--- src/rtl/pic_cw_sequencer_if.sv ---
// Handshake and PIC bus bundle for pic_cw_sequencer.
// Byte-wide fields use ascending ranges: index n carries PIC data bit Dn.
interface pic_cw_sequencer_if;
    logic       start;
    logic       single_mode;
    logic       level_trigger;
    logic       icw4_needed;
    logic       aeoi;
    logic [0:4] vector_base;
    logic [0:7] cascade_byte;
    logic [0:7] init_imr;
    logic       ocw_req;
    logic [0:1] ocw_sel;
    logic [0:7] ocw_data;
    logic       ocw_ack;
    logic       ocw_err;
    logic       cs_neg;
    logic       wr_neg;
    logic       a0;
    logic [0:7] data_bus_buffer;
    logic       busy;
    logic       init_done;

    modport master (
        output start, single_mode, level_trigger, icw4_needed, aeoi, vector_base,
               cascade_byte, init_imr, ocw_req, ocw_sel, ocw_data,
        input  ocw_ack, ocw_err, cs_neg, wr_neg, a0, data_bus_buffer, busy, init_done
    );

    modport slave (
        input  start, single_mode, level_trigger, icw4_needed, aeoi, vector_base,
               cascade_byte, init_imr, ocw_req, ocw_sel, ocw_data,
        output ocw_ack, ocw_err, cs_neg, wr_neg, a0, data_bus_buffer, busy, init_done
    );
endinterface

--- src/rtl/pic_cw_sequencer.sv ---
// 8259-style ICW/OCW write sequencer driving cs_neg/wr_neg/a0/data.
// Optional PIC_CW_AUTO_OCW1_EN appends an OCW1 (init_imr) write to the ICW sequence.
module pic_cw_sequencer #(
    parameter int unsigned WR_PULSE = 2
) (
    input  logic               clk,
    input  logic               rst,
    pic_cw_sequencer_if.slave  bus
);
    localparam int unsigned CNT_W  = 4;
    localparam int unsigned BYTE_W = 8;
    localparam int unsigned VEC_W  = 5;

    typedef enum logic [2:0] {IDLE, SETUP, STROBE, HOLD, GAP} bus_state_t;
    typedef enum logic [2:0] {
        ICW1, ICW2, ICW3, ICW4,
`ifdef PIC_CW_AUTO_OCW1_EN
        AOCW1,
`endif
        OCW
    } word_t;

    bus_state_t         state_q;
    word_t              word_q;
    word_t              next_word_c;
    logic               last_word_c;
    logic [CNT_W-1:0]   pulse_cnt_q;
    logic               single_q, icw4_q, aeoi_q;
    logic [VEC_W-1:0]   vec_q;
    logic [BYTE_W-1:0]  casc_q;
    logic               cs_neg_q, wr_neg_q, a0_q, busy_q, init_done_q;
    logic               ocw_ack_q, ocw_err_q, ocw_req_q;
    logic [BYTE_W-1:0]  data_q;
    logic [VEC_W-1:0]   vec_in_c;
    logic [BYTE_W-1:0]  casc_in_c, ocw_data_in_c, icw1_data_c, ocw_byte_c, nxt_data_c;
    logic               ocw_a0_c, nxt_a0_c;
    logic               start_acc_c, ocw_sel_ok_c, ocw_acc_c, ocw_rise_c, ocw_rej_c;
`ifdef PIC_CW_AUTO_OCW1_EN
    logic [BYTE_W-1:0]  imr_q, imr_in_c;
`endif

    // Reorder ascending-range ports into Dn-indexed internal vectors
    always_comb begin
        vec_in_c      = '0;
        casc_in_c     = '0;
        ocw_data_in_c = '0;
`ifdef PIC_CW_AUTO_OCW1_EN
        imr_in_c      = '0;
`endif
        for (int i = 0; i < int'(VEC_W); i++) vec_in_c[i] = bus.vector_base[i];
        for (int i = 0; i < int'(BYTE_W); i++) begin
            casc_in_c[i]     = bus.cascade_byte[i];
            ocw_data_in_c[i] = bus.ocw_data[i];
`ifdef PIC_CW_AUTO_OCW1_EN
            imr_in_c[i]      = bus.init_imr[i];
`endif
        end
    end

    always_comb begin
        icw1_data_c = {3'b000, 1'b1, bus.level_trigger, 1'b0, bus.single_mode, bus.icw4_needed};
        ocw_a0_c    = 1'b0;
        ocw_byte_c  = ocw_data_in_c;
        case (bus.ocw_sel)
            2'd1:    ocw_a0_c   = 1'b1;
            2'd2:    ocw_byte_c = ocw_data_in_c & 8'hE7;
            2'd3:    ocw_byte_c = (ocw_data_in_c & 8'h6F) | 8'h08;
            default: ;
        endcase
    end

    // Word sequencing: optional ICW3/ICW4 skipped according to captured mode bits
    always_comb begin
        next_word_c = word_q;
        last_word_c = 1'b1;
        nxt_a0_c    = 1'b0;
        nxt_data_c  = '0;
        case (word_q)
            ICW1: begin next_word_c = ICW2; last_word_c = 1'b0; end
            ICW2: begin
                if (!single_q) begin
                    next_word_c = ICW3; last_word_c = 1'b0;
                end else if (icw4_q) begin
                    next_word_c = ICW4; last_word_c = 1'b0;
                end
`ifdef PIC_CW_AUTO_OCW1_EN
                else begin
                    next_word_c = AOCW1; last_word_c = 1'b0;
                end
`endif
            end
            ICW3: begin
                if (icw4_q) begin
                    next_word_c = ICW4; last_word_c = 1'b0;
                end
`ifdef PIC_CW_AUTO_OCW1_EN
                else begin
                    next_word_c = AOCW1; last_word_c = 1'b0;
                end
`endif
            end
            ICW4: begin
`ifdef PIC_CW_AUTO_OCW1_EN
                next_word_c = AOCW1; last_word_c = 1'b0;
`endif
            end
            default: ;
        endcase
        case (next_word_c)
            ICW2:    begin nxt_a0_c = 1'b1; nxt_data_c = {vec_q, 3'b000}; end
            ICW3:    begin nxt_a0_c = 1'b1; nxt_data_c = casc_q; end
            ICW4:    begin nxt_a0_c = 1'b1; nxt_data_c = {6'b000000, aeoi_q, 1'b1}; end
`ifdef PIC_CW_AUTO_OCW1_EN
            AOCW1:   begin nxt_a0_c = 1'b1; nxt_data_c = imr_q; end
`endif
            default: ;
        endcase
    end

    assign start_acc_c  = (state_q == IDLE) && bus.start;
    assign ocw_sel_ok_c = (bus.ocw_sel != 2'd0);
    assign ocw_acc_c    = (state_q == IDLE) && !bus.start && bus.ocw_req && init_done_q && ocw_sel_ok_c;
    assign ocw_rise_c   = bus.ocw_req && !ocw_req_q;
    // A new request that cannot be served (not initialised, bad select, or pre-empted by start)
    assign ocw_rej_c    = ocw_rise_c && !ocw_acc_c && (start_acc_c || !init_done_q || !ocw_sel_ok_c);

    always_ff @(posedge clk or posedge rst) begin
        if (rst) begin
            state_q     <= IDLE;
            word_q      <= ICW1;
            pulse_cnt_q <= '0;
            single_q    <= 1'b0;
            icw4_q      <= 1'b0;
            aeoi_q      <= 1'b0;
            vec_q       <= '0;
            casc_q      <= '0;
`ifdef PIC_CW_AUTO_OCW1_EN
            imr_q       <= '0;
`endif
            cs_neg_q    <= 1'b1;
            wr_neg_q    <= 1'b1;
            a0_q        <= 1'b0;
            data_q      <= '0;
            busy_q      <= 1'b0;
            init_done_q <= 1'b0;
            ocw_ack_q   <= 1'b0;
            ocw_err_q   <= 1'b0;
            ocw_req_q   <= 1'b0;
        end else begin
            ocw_ack_q <= 1'b0;
            ocw_err_q <= ocw_rej_c;
            ocw_req_q <= bus.ocw_req;
            case (state_q)
                IDLE: begin
                    if (start_acc_c) begin
                        single_q    <= bus.single_mode;
                        icw4_q      <= bus.icw4_needed;
                        aeoi_q      <= bus.aeoi;
                        vec_q       <= vec_in_c;
                        casc_q      <= casc_in_c;
`ifdef PIC_CW_AUTO_OCW1_EN
                        imr_q       <= imr_in_c;
`endif
                        word_q      <= ICW1;
                        a0_q        <= 1'b0;
                        data_q      <= icw1_data_c;
                        cs_neg_q    <= 1'b0;
                        busy_q      <= 1'b1;
                        init_done_q <= 1'b0;
                        state_q     <= SETUP;
                    end else if (ocw_acc_c) begin
                        word_q   <= OCW;
                        a0_q     <= ocw_a0_c;
                        data_q   <= ocw_byte_c;
                        cs_neg_q <= 1'b0;
                        busy_q   <= 1'b1;
                        state_q  <= SETUP;
                    end
                end
                SETUP: begin
                    wr_neg_q    <= 1'b0;
                    pulse_cnt_q <= CNT_W'(WR_PULSE - 1);
                    state_q     <= STROBE;
                end
                STROBE: begin
                    if (pulse_cnt_q == '0) begin
                        wr_neg_q <= 1'b1;
                        state_q  <= HOLD;
                    end else begin
                        pulse_cnt_q <= pulse_cnt_q - CNT_W'(1);
                    end
                end
                HOLD: begin
                    cs_neg_q <= 1'b1;
                    a0_q     <= 1'b0;
                    data_q   <= '0;
                    state_q  <= GAP;
                end
                GAP: begin
                    if (!last_word_c) begin
                        word_q   <= next_word_c;
                        a0_q     <= nxt_a0_c;
                        data_q   <= nxt_data_c;
                        cs_neg_q <= 1'b0;
                        state_q  <= SETUP;
                    end else begin
                        busy_q  <= 1'b0;
                        state_q <= IDLE;
                        if (word_q == OCW) ocw_ack_q   <= 1'b1;
                        else               init_done_q <= 1'b1;
                    end
                end
                default: state_q <= IDLE;
            endcase
        end
    end

    always_comb begin
        for (int i = 0; i < int'(BYTE_W); i++) bus.data_bus_buffer[i] = data_q[i];
    end

    assign bus.cs_neg    = cs_neg_q;
    assign bus.wr_neg    = wr_neg_q;
    assign bus.a0        = a0_q;
    assign bus.busy      = busy_q;
    assign bus.init_done = init_done_q;
    assign bus.ocw_ack   = ocw_ack_q;
    assign bus.ocw_err   = ocw_err_q;
endmodule

--- src/flat_wrapper.sv ---
// flat-port wrapper written by rule: the top's interface ports become plain ports
module pic_cw_sequencer_flat 
#(
    parameter int unsigned WR_PULSE = 2
)
  (clk, rst, bus_start, bus_single_mode, bus_level_trigger, bus_icw4_needed, bus_aeoi, bus_vector_base, bus_cascade_byte, bus_init_imr, bus_ocw_req, bus_ocw_sel, bus_ocw_data, bus_ocw_ack, bus_ocw_err, bus_cs_neg, bus_wr_neg, bus_a0, bus_data_bus_buffer, bus_busy, bus_init_done);
  pic_cw_sequencer_if bus_i ();
  input  logic clk;
  input  logic rst;
  input wire logic [$bits(bus_i.start)-1:0] bus_start;
  input wire logic [$bits(bus_i.single_mode)-1:0] bus_single_mode;
  input wire logic [$bits(bus_i.level_trigger)-1:0] bus_level_trigger;
  input wire logic [$bits(bus_i.icw4_needed)-1:0] bus_icw4_needed;
  input wire logic [$bits(bus_i.aeoi)-1:0] bus_aeoi;
  input wire logic [$bits(bus_i.vector_base)-1:0] bus_vector_base;
  input wire logic [$bits(bus_i.cascade_byte)-1:0] bus_cascade_byte;
  input wire logic [$bits(bus_i.init_imr)-1:0] bus_init_imr;
  input wire logic [$bits(bus_i.ocw_req)-1:0] bus_ocw_req;
  input wire logic [$bits(bus_i.ocw_sel)-1:0] bus_ocw_sel;
  input wire logic [$bits(bus_i.ocw_data)-1:0] bus_ocw_data;
  output wire logic [$bits(bus_i.ocw_ack)-1:0] bus_ocw_ack;
  output wire logic [$bits(bus_i.ocw_err)-1:0] bus_ocw_err;
  output wire logic [$bits(bus_i.cs_neg)-1:0] bus_cs_neg;
  output wire logic [$bits(bus_i.wr_neg)-1:0] bus_wr_neg;
  output wire logic [$bits(bus_i.a0)-1:0] bus_a0;
  output wire logic [$bits(bus_i.data_bus_buffer)-1:0] bus_data_bus_buffer;
  output wire logic [$bits(bus_i.busy)-1:0] bus_busy;
  output wire logic [$bits(bus_i.init_done)-1:0] bus_init_done;
  assign bus_i.start = bus_start;
  assign bus_i.single_mode = bus_single_mode;
  assign bus_i.level_trigger = bus_level_trigger;
  assign bus_i.icw4_needed = bus_icw4_needed;
  assign bus_i.aeoi = bus_aeoi;
  assign bus_i.vector_base = bus_vector_base;
  assign bus_i.cascade_byte = bus_cascade_byte;
  assign bus_i.init_imr = bus_init_imr;
  assign bus_i.ocw_req = bus_ocw_req;
  assign bus_i.ocw_sel = bus_ocw_sel;
  assign bus_i.ocw_data = bus_ocw_data;
  assign bus_ocw_ack = bus_i.ocw_ack;
  assign bus_ocw_err = bus_i.ocw_err;
  assign bus_cs_neg = bus_i.cs_neg;
  assign bus_wr_neg = bus_i.wr_neg;
  assign bus_a0 = bus_i.a0;
  assign bus_data_bus_buffer = bus_i.data_bus_buffer;
  assign bus_busy = bus_i.busy;
  assign bus_init_done = bus_i.init_done;
  pic_cw_sequencer #(.WR_PULSE(WR_PULSE)) u_core (.clk(clk), .rst(rst), .bus(bus_i));
endmodule
--- config.mk ---
export PLATFORM = ihp-sg13g2
export DESIGN_NAME = pic_cw_sequencer_flat
export DESIGN_NICKNAME = d
export VERILOG_FILES = /design/src/rtl/pic_cw_sequencer_if.sv /design/src/rtl/pic_cw_sequencer.sv /design/src/flat_wrapper.sv
export SDC_FILE = /design/constraint.sdc
export NUM_CORES = 1
export LEC_CHECK = 0
export ABC_CLOCK_PERIOD_IN_PS = 1200
export BUFFER_PORTS_ARGS = -buffer_cell sg13g2_buf_4
export CAP_MARGIN = 20
export CORE_UTILIZATION = 32
export DETAILED_ROUTE_END_ITERATION = 8
export GPL_ROUTABILITY_DRIVEN = 0
export PLACE_DENSITY = 0.52
export SKIP_LAST_GASP = 1
export SYNTH_ARGS = -nofsm -noshare
export SYNTH_HDL_FRONTEND = slang
export SYNTH_SLANG_ARGS = --single-unit
--- constraint.sdc ---
create_clock -name clk -period 1.2 [get_ports clk]
set_input_delay 0.12 -clock clk [delete_from_list [all_inputs] [get_ports clk]]
set_output_delay 0.12 -clock clk [all_outputs]
set_load 0.03 [all_outputs]
---- Yosys cells after proc, flatten, opt, wreduce, memory -nomap -nowiden ----
Index checks and enable logic that the tools add are counted.
storage, ports and cells
  bits in registers ....................... 42
  latch bits .............................. 0
  bits in writable memories ............... 0
  memory bits (read-only) ................. 0
  input bits .............................. 39
  output and inout port bits .............. 15
  logic and storage cells ................. 115
  memories kept ........................... 0
operators by class
  add/subtract/negate cells ............... 1
  multipliers ............................. 0
  div/mod/pow operators ................... 0
  magnitude comparators ................... 0
  eq/ne operators ......................... 20
  shift operators ......................... 0
  multiplexer cells ....................... 46
  bitwise logic cells ..................... 0
  reduce and logical (&&, ||, !) cells .... 31
operators with widths
  cell                number
  $pmux 8 s3          2
  $mux 3              8
  $mux 8              3
  $mux 1              21
  $pmux 8 s2          1
  $eq 3x2->1 const B  5
  $pmux 3 s5          1
  $eq 3x1->1 const B  3
  $pmux 1 s3          3
  $pmux 3 s3          1
  $reduce_and 3->1    3
  $logic_and 1x1->1   8
  $pmux 4 s2          1
  $reduce_and 2->1    4
  $eq 3x3->1 const B  2
  $logic_not 3->1     2
  $ne 2x1->1 const B  3
  $ne 2x2->1 const B  3
  $pmux 1 s2          3
  $pmux 3 s2          1
  $reduce_bool 2->1   3
  $logic_not 1->1     5
  $eq 2x2->1 const B  2
  $logic_not 4->1     1
  other kinds (8)     9

---- Longest topological paths before layout ----
Gate-level depths: netlist of the first run.
  depth in word-level cells ............... 8
  depth in mapped cells ................... 8
  gate-level depth less buffers ........... 6

---- Worst setup path after synthesis of the first run ----
Ideal clock, no wire load.
  kind .................................... register -> register
  start ................................... register u_core.init_done_q (netlist: u_core.bus.init_done)
  end ..................................... register u_core.a0_q (netlist: u_core.bus.a0)
  setup time .............................. 122 ps
  data arrival time ....................... 1014 ps
  required time ........................... 1078 ps
  path slack .............................. 63 ps
  stages on the path, launching flop included .. 7
  buffers on the path ..................... 1
  period minus slack after synthesis ...... 1137 ps
  cells stage by stage .................... dfrbpq_1 o21ai_1 o21ai_1 and4_2 or2_2 buf_8 mux2_1
on the way
  word-level cells in the longest chain between the ends .. 4
RTL lines
  what                               RTL line                 RTL
  from (decl)                        pic_cw_sequencer.sv:31   logic cs_neg_q, wr_neg_q, a0_q, busy_q, init_done_q;
  from (signal assigned)             pic_cw_sequencer.sv:145  init_done_q <= 1'b0;
  from (signal assigned)             pic_cw_sequencer.sv:169  init_done_q <= 1'b0;
  from (signal assigned)             pic_cw_sequencer.sv:210  else init_done_q <= 1'b1;
  $logic_and 1x1->1 (2 in a row)     pic_cw_sequencer.sv:122  assign ocw_acc_c = (state_q == IDLE) && !bus.start && bus.ocw_req && init_done_q && ocw_sel_ok_c;
  $ne 3x1->1 (no source line)        -
  $reduce_and 3->1 (no source line)  -
  to (signal assigned)               pic_cw_sequencer.sv:173  a0_q <= ocw_a0_c;
  to (signal assigned)               pic_cw_sequencer.sv:202  a0_q <= nxt_a0_c;
  to (decl)                          pic_cw_sequencer.sv:31
Every way passes these cells.
A chain may end at the register's enable or synchronous reset.

---- Final worst setup path of the first run ----
  start ................................... input port bus_ocw_req
  end ..................................... register u_core.data_q[0]
on the way
  word-level cells in the longest chain between the ends .. 5
RTL lines
  what                               RTL line                 RTL
  from (decl)                        flat_wrapper.sv:18       input wire logic [$bits(bus_i.ocw_req)-1:0] bus_ocw_req;
  $logic_and 1x1->1 (3 in a row)     pic_cw_sequencer.sv:122
  $ne 3x1->1 (no source line)        -
  $reduce_and 3->1 (no source line)  -
  to (signal assigned)               pic_cw_sequencer.sv:166  data_q <= icw1_data_c;
  to (signal assigned)               pic_cw_sequencer.sv:174  data_q <= ocw_byte_c;
  to (signal assigned)               pic_cw_sequencer.sv:203  data_q <= nxt_data_c;
  to (decl)                          pic_cw_sequencer.sv:33   logic [BYTE_W-1:0] data_q;
Every way passes these cells.

==> results.txt, run 1 <==
* Post-synthesis compound-gate area fraction: 0.128
- The number of global-route vias before repair was roughly 1,900.
- Power per unit of standard cell area: between 1000 and 1500 nW/um^2
- During I/O placement, the number of pins put on the boundary was 54.
- In the post-route analysis, the smallest setup slack over all paths is 0.0431 ns.
* Max clock buf depth: 2
* Area fraction in and, or, nand and nor cells after synthesis: 0.169
- Post-synthesis cell type count: 29
* Final core utilization: 0.421
- Vias: ~1,700
- For this run the aggregate overflow at the end of global routing stands at 0.
* Largest cells by area after synthesis: sg13g2_dfrbpq_1 (54%), sg13g2_mux2_1 (11%), sg13g2_o21ai_1 (4.8%)
- The wire-length estimate of the detail-placed layout is 5930 um.
- The clock tree synthesis step divided the H-tree into 3 levels.
- The routed design uses 3660 um of Metal3 wire.
- Final setup violation count: 0
- The first global-routing pass estimated roughly 12,000 um of wire.
- The tool flagged a number of max-cap violations equal to 0.
* Cell taking the most area after synthesis: sg13g2_dfrbpq_1
- Of the post-synthesis cell area, the part taken by muxes is 0.110.
* Die area: ~21,000 sq um
- Pin count of the biggest net entering global routing: 9
- Count of final max-slew check failures: 0
- The later pin in the worst-skew pair is clocked with a latency of 0.23 ns.
- For this run, design rule violations remaining after detail routing come to 0.
- Antenna diode count: 0
- Flip-flop and latch count after synthesis: 42
* Fraction of synthesized cell area taken by the top area cell type: 0.542
- Initial standard-cell utilization of the core: 0.331
- Summed over all failing endpoints, the final setup total negative slack is 0 ns.
* GRT Overall Usage: 0.0516
* Detail Route Antenna Nets: 0
- Std-Cell Rows: 28
- Classification of the worst setup path: in -> reg
* Tapcells inserted: 0
- Height of the die: about 140 um
* Number of nets at the end of the flow: 330
- Most instantiated library cell after synthesis: sg13g2_dfrbpq_1
- Share of post-route cells with drive strength above 1: 0.264
* Clock buffers created by TritonCTS: 9
* Delay of the slowest cell on the worst path: approximately 0.38 ns
* Sequential fraction of the synthesis area: 0.542
* Post-synthesis cell area: around 3800 sq um
- Root cell of the clock tree: sg13g2_buf_4
- Clock tree synthesis found a total of 42 sinks.
- Along the worst path, the maximum fanout reaches 4.
- For this design the static power due to leakage is between 400 and 500 nW.
- The number of max-fanout violations in the final report was 0.
- For this run, the top clock speed supported by timing is 864 MHz.
* Final Instance Count excl. Fillers: 295
- Clock period minus final worst setup slack: about 1.2 ns
- The signal on the critical path passes through dlygate4sd3_1 -> inv_2 -> o21ai_1 -> and4_2 -> or2_2 -> buf_1 -> mux2_2.
* Core footprint: roughly 11,000 sq um
- VDD sags by at most 7240 uV.
* Count of synthesis-stage warnings from yosys: 1
- At the pin with the least slew margin, the transition time is 0.241 ns.
- Place WS: between 0.02 and 0.025 ns
- Die boundary width: approximately 140 um
- Routed WL: 7540 um
- The number of nets in the synthesized netlist is ~250.
- CTS tree: done
* Crit share post-route: 0.964
- Data arrives at the worst endpoint at about 1.3 ns.
* Fill cell count: roughly 730
- Iteration count of the initial detailed-routing pass: 4
* Synthesis-to-finish area growth: 27.4%
* Combinational family with the most area after synthesis: simple AND/OR/NAND/NOR gates
- The initial antenna violation count came to 0.
- R2R cell count: 6
- Clock transition at the registers of the reported paths: roughly 0.05 ns
- IO buf count: 45
- The min-delay analysis places its worst path in the category in -> reg.
* XOR/XNOR share of the synthesized area: 0.00382
- STA classifies the critical path startpoint as an input port.
* Worst hold stages: 2
* Post-Synthesis Cells: around 210
- Number of vias per cell after detailed routing: approximately 5.9
- Starting DRC count in detailed routing: 48
- Rel. slew slack: 0.904
- Metal2 WL: 3790 um
* Crit-path slowest cell: sg13g2_dlygate4sd3_1
- Cell Count Post-Placement: between 200 and 300
* Kind of end point of the critical path: flip-flop
- Metal4 layer wire length in the routed design: 87 um
- Across the routed clock network, the largest skew measured is about 0.0065 ns.
- Commonest cells in the synthesized netlist: sg13g2_dfrbpq_1 (42), sg13g2_mux2_1 (22), sg13g2_nor2_1 (20), sg13g2_o21ai_1 (20), sg13g2_a21oi_1 (15)
* Top FF cell, synth: sg13g2_dfrbpq_1
- Synthesized area per cell: approximately 18 sq um
- The hold violation count in the final report is 0.
- Result of the run: finished, final reports clean
* Data required time at the worst endpoint: between 1 and 1.5 ns
- After detailed routing, the average wire length per cell comes to around 26 um.
## final cells by class
class / count / area [sq um] / area share
flip-flops and latches: 42 / 2060 / 0.426
multi-input cells: 147 / 1570 / 0.325
repair buffers: 81 / 980 / 0.202
clock buffers: 9 / 131 / 0.0270
inverters: 10 / 59.9 / 0.0124
clock inverters: 6 / 32.7 / 0.00675
## per-stage QoR
stage	area (sq um)	hold WS [ns]	total power, W
after detailed placement	4620	0.219	0.00512
after global placement	4620	0.219	0.00511
after global routing	4840	0.0516	0.00610
after CTS	4800	0.0669	0.00574
final	4840	0.0728	0.00575
after floorplan	3800	0.152	0.00441
## worst paths after layout
check	start	endpoint	slack [ns]
max reg2reg	u_core.bus.init_done	u_core.data_q[0]	0.05
max in group asynchronous	rst	u_core.data_q[3]	0.62
min reg2reg	u_core.ocw_req_q	u_core.bus.ocw_err	0.25
max	bus_ocw_req	u_core.data_q[0]	0.04
min in group asynchronous	rst	u_core.vec_q[4]	0.27
min	bus_vector_base[0]	u_core.vec_q[4]	0.07
## logic make-up after synthesis
family | count (synthesis)
flops | 42
mux | 23
compound gates | 50
xor+xnor | 1
simple gates | 73
buf+inv | 18
## placed cells by master, fill, tap and decap left out, types with 2 or more instances in the layout
cell / instances
sg13g2_buf_4: 57
sg13g2_dfrbpq_1: 39
sg13g2_buf_1: 29
sg13g2_mux2_1: 22
sg13g2_nor2_1: 20
sg13g2_o21ai_1: 20
sg13g2_a21oi_1: 15
sg13g2_nand2_1: 13
sg13g2_inv_1: 13
sg13g2_a22oi_1: 12
sg13g2_nor2b_1: 6
sg13g2_nand2b_1: 6
sg13g2_nor3_1: 5
sg13g2_nand3_1: 5
sg13g2_inv_2: 3
sg13g2_or2_2: 3
sg13g2_dfrbpq_2: 3
sg13g2_nor2_2: 2
sg13g2_and2_2: 2
sg13g2_nor2b_2: 2
sg13g2_nand3b_1: 2
sg13g2_and2_1: 2
sg13g2_a21o_1: 2
sg13g2_nand4_1: 2
sg13g2_buf_8: 2
## timing repair
| item | in CTS | in global routing |
|---|---|---|
| hold buffers | 1 | 0 |
| resized for setup | 0 | 9 |
| endpoints found under the setup margin | 0 | 10 |
| setup buffers | 0 | 4 |
| hold endpoints to repair | 1 | 0 |
## metal layers
layer | track usage | share of wire | vias up
Metal5 | 0 | 0 | -
Metal4 | 0 | 0.012 | 0
Metal3 | 0.0900 | 0.49 | 17
Metal2 | 0.119 | 0.50 | 780
Metal1 | - | - | 932
## critical path, delay by kind of cell
| kind | cells | cell delay (ns) |
|---|---|---|
| and+or+nand+nor | 2 | 0.34 |
| buffers and inverters | 3 | 0.50 |
| AOI/OAI and AO/OA | 1 | 0.14 |
| muxes | 1 | 0.17 |
## where the power goes
group	internal (W)	total, W	switching [W]
combinational	0.00113	0.00216	0.00104
sequential	0.00270	0.00296	0.000261
clock	0.000291	0.000626	0.000335
## flip-flops by register name (all words and copies together) (netlist names), 3 cells and up
register and cells:
u_core.vec_q 5, u_core.casc_q 8, u_core.pulse_cnt_q 4, u_core.state_q 3, u_core.data_q 8, u_core.word_q 3
Power figures use the tool's default switching activity.
==> run 2: changes to the inputs <==
--- a/config.mk
+++ b/config.mk
@@ -11,7 +11,6 @@
 export CORE_UTILIZATION = 32
 export DETAILED_ROUTE_END_ITERATION = 8
 export GPL_ROUTABILITY_DRIVEN = 0
-export PLACE_DENSITY = 0.52
 export SKIP_LAST_GASP = 1
 export SYNTH_ARGS = -nofsm -noshare
 export SYNTH_HDL_FRONTEND = slang
==> run 2 against run 1 <==
Worst setup slack worse by 0.016 ns. Clock power shrank 2%. Sequential share of layout area up 0.37 points. Highest routed layer unchanged. Register-to-register slack barely moved. Critical endpoint is now u_core.data_q[5]. Power down 0.95%. Clock skew decreased by 0.0018 ns. Hold slack improved by 0.0069 ns. Critical path type unchanged. Non-clock buffer count shrank 5.
==> results.txt, run 2 (synthesis gave the netlist of run 1 again) <==
- Largest regs: u_core.casc_q (8), u_core.data_q (8), u_core.vec_q (5)
- Clock period minus final worst setup slack: roughly 1.2 ns
* Area occupied by registers: 2060 sq um
- In the global route stage, Metal2 resource usage came out at 0.124.
- STA classifies the critical path endpoint as a flip-flop.
* Antenna diode count: 0
* Rel. slew slack: 0.892
- Among all stages on the critical path, the largest delay is contributed by sg13g2_dlygate4sd3_1.
- Fill cell count: around 700
- Once detail routing completed, the nets flagged for antenna violations numbered 0.
* Switching power total: roughly 0.0016 W
* Cell Count Post-Placement: 270
- TritonCTS built the clock tree.
* Result of the run: finished, final reports clean
* Initial standard-cell utilization of the core: 0.331
- Max-fanout violation count: 0
- Metal2 is the most crowded layer.
- Max frequency: 852 MHz
* Synthesis-to-finish area growth: 26.3%
- Reg2reg start: u_core.icw4_q
- Max_cap viols: 0
- STA classifies the critical path startpoint as an input port.
- Cell leakage power: 444 nW
* Power per unit of standard cell area: 1190 nW/um^2
- Peak fanout along the critical path: 8
* Internal power: between 0.004 and 0.005 W
* Die boundary width: 144 um
* DRC viols: 0
- The first detailed-routing pass ran for 4 iterations.
- Classification of the worst setup path: in -> reg
- Clock buffers created by TritonCTS: 9
- Final hold violations: 0
- IO buf count: 45
- Starting DRC count in detailed routing: 69
- Die area: 20,700 sq um
* Core footprint: between 10,000 and 15,000 sq um
- The clock arrives with roughly 0.0048 ns of skew.
- Global-route Metal3 utilization: 0.0809
* Num Clock Sinks: 42
- The library cell used most frequently in the layout, excluding fill and tap cells, is sg13g2_buf_4.
- Worst path cell trace: dlygate4sd3_1 -> buf_4 -> inv_1 -> o21ai_1 -> and4_2 -> or2_2 -> buf_8 -> mux2_1
* Metal4 Use GR: 0.000679
- In the final routing, the length of wire on Metal2 measures approximately 3900 um.
* Count of final max-slew check failures: 0
- Of the total power, the clock network draws 0.107.
- RSZ-0062 raised after global routing: yes
- For flop-to-flop paths, the worst setup slack is 0.04 ns.
- Measured slew at the worst slew-check pin: between 0.2 and 0.3 ns
- The worst register-to-register path ends at u_core.data_q[1].
* Crit share post-route: 0.978
* Worst min-delay path category: in -> reg
* Final setup violation count: 0
* Combinational share of power: 0.371
- Max clock buf depth: 2
- Proportion of power drawn by flip-flops and latches: 0.522
* Data required time at the worst endpoint: ~1.3 ns
* Final Instance Count excl. Fillers: 290
* DR WL Metal3: 3310 um
- Metal4 layer wire length in the routed design: between 150 and 200 um
- Pin count of the biggest net entering global routing: 9
- Summed over all layers, the routed wires come to about 7400 um.
* H-tree levels: 3
- Area of the multi-input gates: 1560 sq um
- Clock latency on the worst-skew pair: roughly 0.23 ns
- Summing over every cut layer, the via total after detailed routing is around 1,700.
- Origin of the worst setup path: bus_ocw_req
* Std-Cell Rows: 28
* Tapcells inserted: 0
* Ports placed on the boundary: 54
* Clock transition at the registers of the reported paths: 0.04 ns
- The number of global-route vias before repair came to ~1,800.
- Across every metal layer, demand over resource in global routing totals 0.0502.
* Overflow after GRT: 0
- Dividing the detail-routed via count by the number of cells gives between 5 and 6.
* Most used cells in the layout excluding fill and tap cells: sg13g2_buf_4 (55), sg13g2_dfrbpq_1 (39), sg13g2_buf_1 (23), sg13g2_mux2_1 (22)
- Detailed placement ended at an HPWL of a little under 6000 um.
* CP arrival: approximately 1.3 ns
* Switching power as a share of total power: 0.283
* Share of post-route cells with drive strength above 1: 0.259
* Post-route worst hold slack: between 0.07 and 0.08 ns
* Delay of the slowest cell on the worst path: ~0.35 ns
- Global-route wire length before repair: between 10,000 and 15,000 um
- In this run the worst setup path terminates at u_core.data_q[5].
- Dividing the detail-routed wire length by the instance count gives 25.4 um.
- In this run the clock root is driven by a sg13g2_buf_4.
- Largest voltage drop on the vdd net: ~7700 uV
* Number of nets at the end of the flow: between 300 and 400
- Height of the die: approximately 140 um
- Initial antenna violation count: 0
- R2R cell count: 6
==> run 2: worst min-delay path by stage <==
| stage | endpoint | start | slack, ns | cells past startpoint |
|---|---|---|---|---|
| floorplan | u_core.ocw_req_q | bus_ocw_req | 0.15 | 0 |
| global placement | u_core.ocw_req_q | bus_ocw_req | 0.22 | 1 |
| detailed placement | u_core.ocw_req_q | bus_ocw_req | 0.22 | 1 |
| CTS | u_core.vec_q[2] | bus_vector_base[2] | 0.07 | 2 |
| global route | u_core.casc_q[3] | bus_cascade_byte[4] | 0.06 | 2 |
| finish | u_core.vec_q[2] | bus_vector_base[2] | 0.08 | 2 |
==> run 2: layout make-up <==
type	count	area share
multi-input cells	147	0.326
repair buffers	76	0.198
clock inverters	6	0.00681
inverters	10	0.0121
clock buffers	9	0.0272
flip-flops and latches	42	0.430
==> run 2: metal layers <==
layer   part of all wire  up-vias
Metal1                 -      925
Metal2              0.53      766
Metal3              0.45       34
Metal4             0.024        0
Metal5                 0        -
==> run 2: worst max-delay path: cells and delay by family <==
family,cells,cell delay (ns)
buf+inv,4,0.58
compound gates,1,0.12
mux,1,0.16
simple gates,2,0.31
==> run 2: power groups by stage <==
stage / clock network [W] / registers (W) / logic, W
6_report: 0.000612 / 0.00297 / 0.00211
5_1_grt: 0.000685 / 0.00303 / 0.00231
4_1_cts: 0.000623 / 0.00297 / 0.00208
3_5_place_dp: 0 / 0.00299 / 0.00207
3_3_place_gp: 0 / 0.00298 / 0.00205
2_1_floorplan: 0 / 0.00304 / 0.00137
==> run 2: what timing repair did <==
action | in CTS | in global routing
setup endpoints to repair | 0 | 22
endpoints found under the hold margin | 1 | 0
gates resized for setup | 0 | 4
setup buffers | 0 | 4
hold buffers | 1 | 0
==> run 2: stage by stage <==
step           setup slack [ns]  utilization  power [W]  TNS [ns]  area (sq um)
6_report                 0.0268        0.418    0.00569         0          4800
5_1_grt                 -0.0264        0.418    0.00602   -0.0264          4800
4_1_cts                  0.0190        0.414    0.00567         0          4750
3_5_place_dp             0.0229        0.398    0.00506         0          4570
3_3_place_gp             0.0254        0.398    0.00503         0          4570
2_1_floorplan            0.0635            -    0.00441         0          3800
==> run 3: changes to the inputs <==
--- a/config.mk
+++ b/config.mk
@@ -9,6 +9,7 @@
 export BUFFER_PORTS_ARGS = -buffer_cell sg13g2_buf_4
 export CAP_MARGIN = 20
 export CORE_UTILIZATION = 32
+export CTS_BUF_LIST = sg13g2_buf_8
 export DETAILED_ROUTE_END_ITERATION = 8
 export GPL_ROUTABILITY_DRIVEN = 0
 export SKIP_LAST_GASP = 1
==> run 3 against run 2 <==
Clock-buffer cell count unchanged. Sequential share of layout area is 0.63 points lower. Critical path depth shrank 2. Cell area rose by 1.5%. Power rose by 5.7%. Largest cell class unchanged.
==> results.txt, run 3 (synthesis gave the netlist of run 1 again) <==
- The path with the worst hold slack has its endpoint at u_core.ocw_req_q.
- The final layout contains around 320 nets.
- Measured in cells, the most critical reg-to-reg path has a length of 6.
* Data required time at the worst endpoint: roughly 1.3 ns
* Share of post-route cells with drive strength above 1: 0.263
- The worst-case IR drop observed on VDD is 13,300 uV.
* Classification of the worst setup path: reg -> reg
* Most common cell after layout, fill and taps aside: sg13g2_buf_4
- Final Instance Count excl. Fillers: roughly 290
- Final Total Pwr: 0.00602 W
- The path class of the tightest hold or removal check is in -> reg.
* Iteration count of the initial detailed-routing pass: 4
- FF-to-FF End: u_core.data_q[1]
- Clock latency on the worst-skew pair: around 0.17 ns
- Kind of end point of the critical path: flip-flop
- TritonCTS built the clock tree.
- Clock buffers created by TritonCTS: 9
- CP arrival: about 1.2 ns
- Ports placed on the boundary: 54
- Worst path cell trace: nand2b_2 -> nand2_1 -> a22oi_1 -> mux2_1 -> a221oi_1 -> a21oi_1
- After routing, the total negative slack on setup checks comes to 0 ns.
- Worst hold stages: 1
- Final worst setup slack: 0.0692 ns
* Final hold violations: 0
- For this block, the initial DRC count from the detailed router was 73.
* Reg2reg start: u_core.icw4_q
- The largest single stage delay on the critical path is roughly 0.21 ns.
- Result of the run: finished, final reports clean
* Hold Path Origin: bus_ocw_req
* RSZ-0062 raised after global routing: no
- Rel. slew slack: 0.891
- For this design the static power due to leakage is 442 nW.
- On the critical path the largest part of the delay comes from compound AO/OA/AOI/OAI gates.
* Via count of the first global-routing pass: roughly 1,800
* Num Clock Sinks: 42
- Wire length per cell after detailed routing: between 20 and 30 um
- For the finished layout, the period the worst path requires is 1.13 ns.
- Max frequency: approximately 900 MHz
- Global-route wire length before repair: approximately 11,000 um
* Finished layout cell area: slightly below 5000 sq um
- Max_cap viols: 0
- H-tree levels: 3
- Crit share post-route: 0.942
* Largest regs: u_core.casc_q (8), u_core.data_q (8), u_core.vec_q (5)
- In this run, post-CTS hold repair placed 0 buffers.
* Cell Count Post-Placement: between 200 and 300
* GRT Overall Usage: 0.0501
- Place WS: about 0.023 ns
* Initial antenna violation count: 0
* Power per unit of standard cell area: 1240 nW/um^2
- For the final database, setup skew stands at roughly 0.0040 ns.
- Root cell of the clock tree: sg13g2_buf_8
- Peak fanout along the critical path: 5
- Summed over all layers, the global routing overflow is 0.
- Count of final max-slew check failures: 0
* Setup slack, reg-to-reg: between 0.06 and 0.07 ns
* Max-fanout violation count: 0
- Tapcells inserted: 0
* Most used cells in the layout excluding fill and tap cells: sg13g2_buf_4 (46), sg13g2_dfrbpq_1 (39), sg13g2_buf_1 (23), sg13g2_mux2_1 (22)
* Core footprint: about 11,000 sq um
- The clock passes through at most 2 buffers.
- Summed over all layers, the routed wires come to 7320 um.
* Number of vias per cell after detailed routing: approximately 6
* Std-Cell Rows: 28
- Pin count of the biggest net entering global routing: 9
- Die boundary width: between 100 and 150 um
- Measured slew at the worst slew-check pin: around 0.27 ns
- In this run the vertical extent of the chip is ~140 um.
* Synthesis-to-finish area growth: 28.2%
- Number of buffers and inverters on the critical path: 0
- Clock transition at the registers of the reported paths: approximately 0.03 ns
- Post-detailed-placement half-perimeter wirelength: 5860 um
- In the routed design, unresolved DRC markers number 0.
* Kind of launch point of the worst setup path: flip-flop
- Detail Route Antenna Nets: 0
- Die area: 20,700 sq um
- Vias: roughly 1,700
- Antenna diode count: 0
* Crit-path slowest cell: sg13g2_dfrbpq_2
- Final setup violation count: 0
- During placement, the flow inserted port buffers numbering between 40 and 50.
* Initial standard-cell utilization of the core: 0.331
- Summing all placed instances gives a cell area of 4570 sq um.
==> run 3: changes by cell type in the layout (fill, tap and decap cells not counted) <==
cell	delta
sg13g2_buf_4	-9
sg13g2_buf_8	+9
sg13g2_dlygate4sd3_1	-1
sg13g2_nand2b_1	-1
sg13g2_nand2b_2	+1
==> run 3: worst max-delay path by stage <==
stage,from,end,depth (start not counted)
3_5_place_dp,u_core.icw4_q,u_core.data_q[1],6
6_report,u_core.icw4_q,u_core.data_q[1],6
5_1_grt,u_core.icw4_q,u_core.data_q[1],6
4_1_cts,u_core.icw4_q,u_core.data_q[1],6
2_1_floorplan,u_core.bus.init_done,u_core.bus.a0,6
3_3_place_gp,u_core.icw4_q,u_core.data_q[1],6
==> run 3: routing by layer <==
layer / GRT usage / share of wire / routed length [um] / vias to the layer above
Metal5: 0 / 0 / 0 / -
Metal4: 0.000679 / 0.016 / 120 / 0
Metal3: 0.0835 / 0.46 / 3340 / 32
Metal2: 0.120 / 0.53 / 3860 / 787
Metal1: - / - / - / 922
==> run 3: worst reg2reg max path, delay by kind of cell, from the launching register on <==
family / cells / stage delay, ns
muxes: 1 / 0.20
and+or+nand+nor: 2 / 0.19
AOI/OAI and AO/OA: 3 / 0.41
DFF: 1 / 0.21
==> run 3: report_power, final <==
group	internal, W	switching (W)	total, W
Combinational	0.00109	0.00102	0.00211
Sequential	0.00271	0.000270	0.00298
Clock	0.000565	0.000364	0.000930
Total	0.00437	0.00165	0.00602
==> run 3: area by class of cell <==
| cell class | count | area (sq um) |
|---|---|---|
| Timing Repair Buffer | 75 | 933 |
| Inverter | 10 | 58.1 |
| Clock inverter | 6 | 32.7 |
| Sequential cell | 42 | 2060 |
| Multi-Input combinational cell | 147 | 1570 |
| Fill cell | 719 | 6610 |
| Clock buffer | 9 | 212 |
==> run 3: through the flow <==
| stage | hold slack, ns | util |
|---|---|---|
| after global routing | 0.0225 | 0.424 |
| after CTS | 0.0322 | 0.420 |
| after global placement | 0.217 | 0.398 |
| final | 0.0411 | 0.424 |
| after floorplan | 0.152 | - |
| after detailed placement | 0.218 | 0.398 |
==> run 3: what timing repair did <==
item	CTS	global route
setup endpoints to repair	0	22
gates resized for setup	0	5
setup buffers	0	4
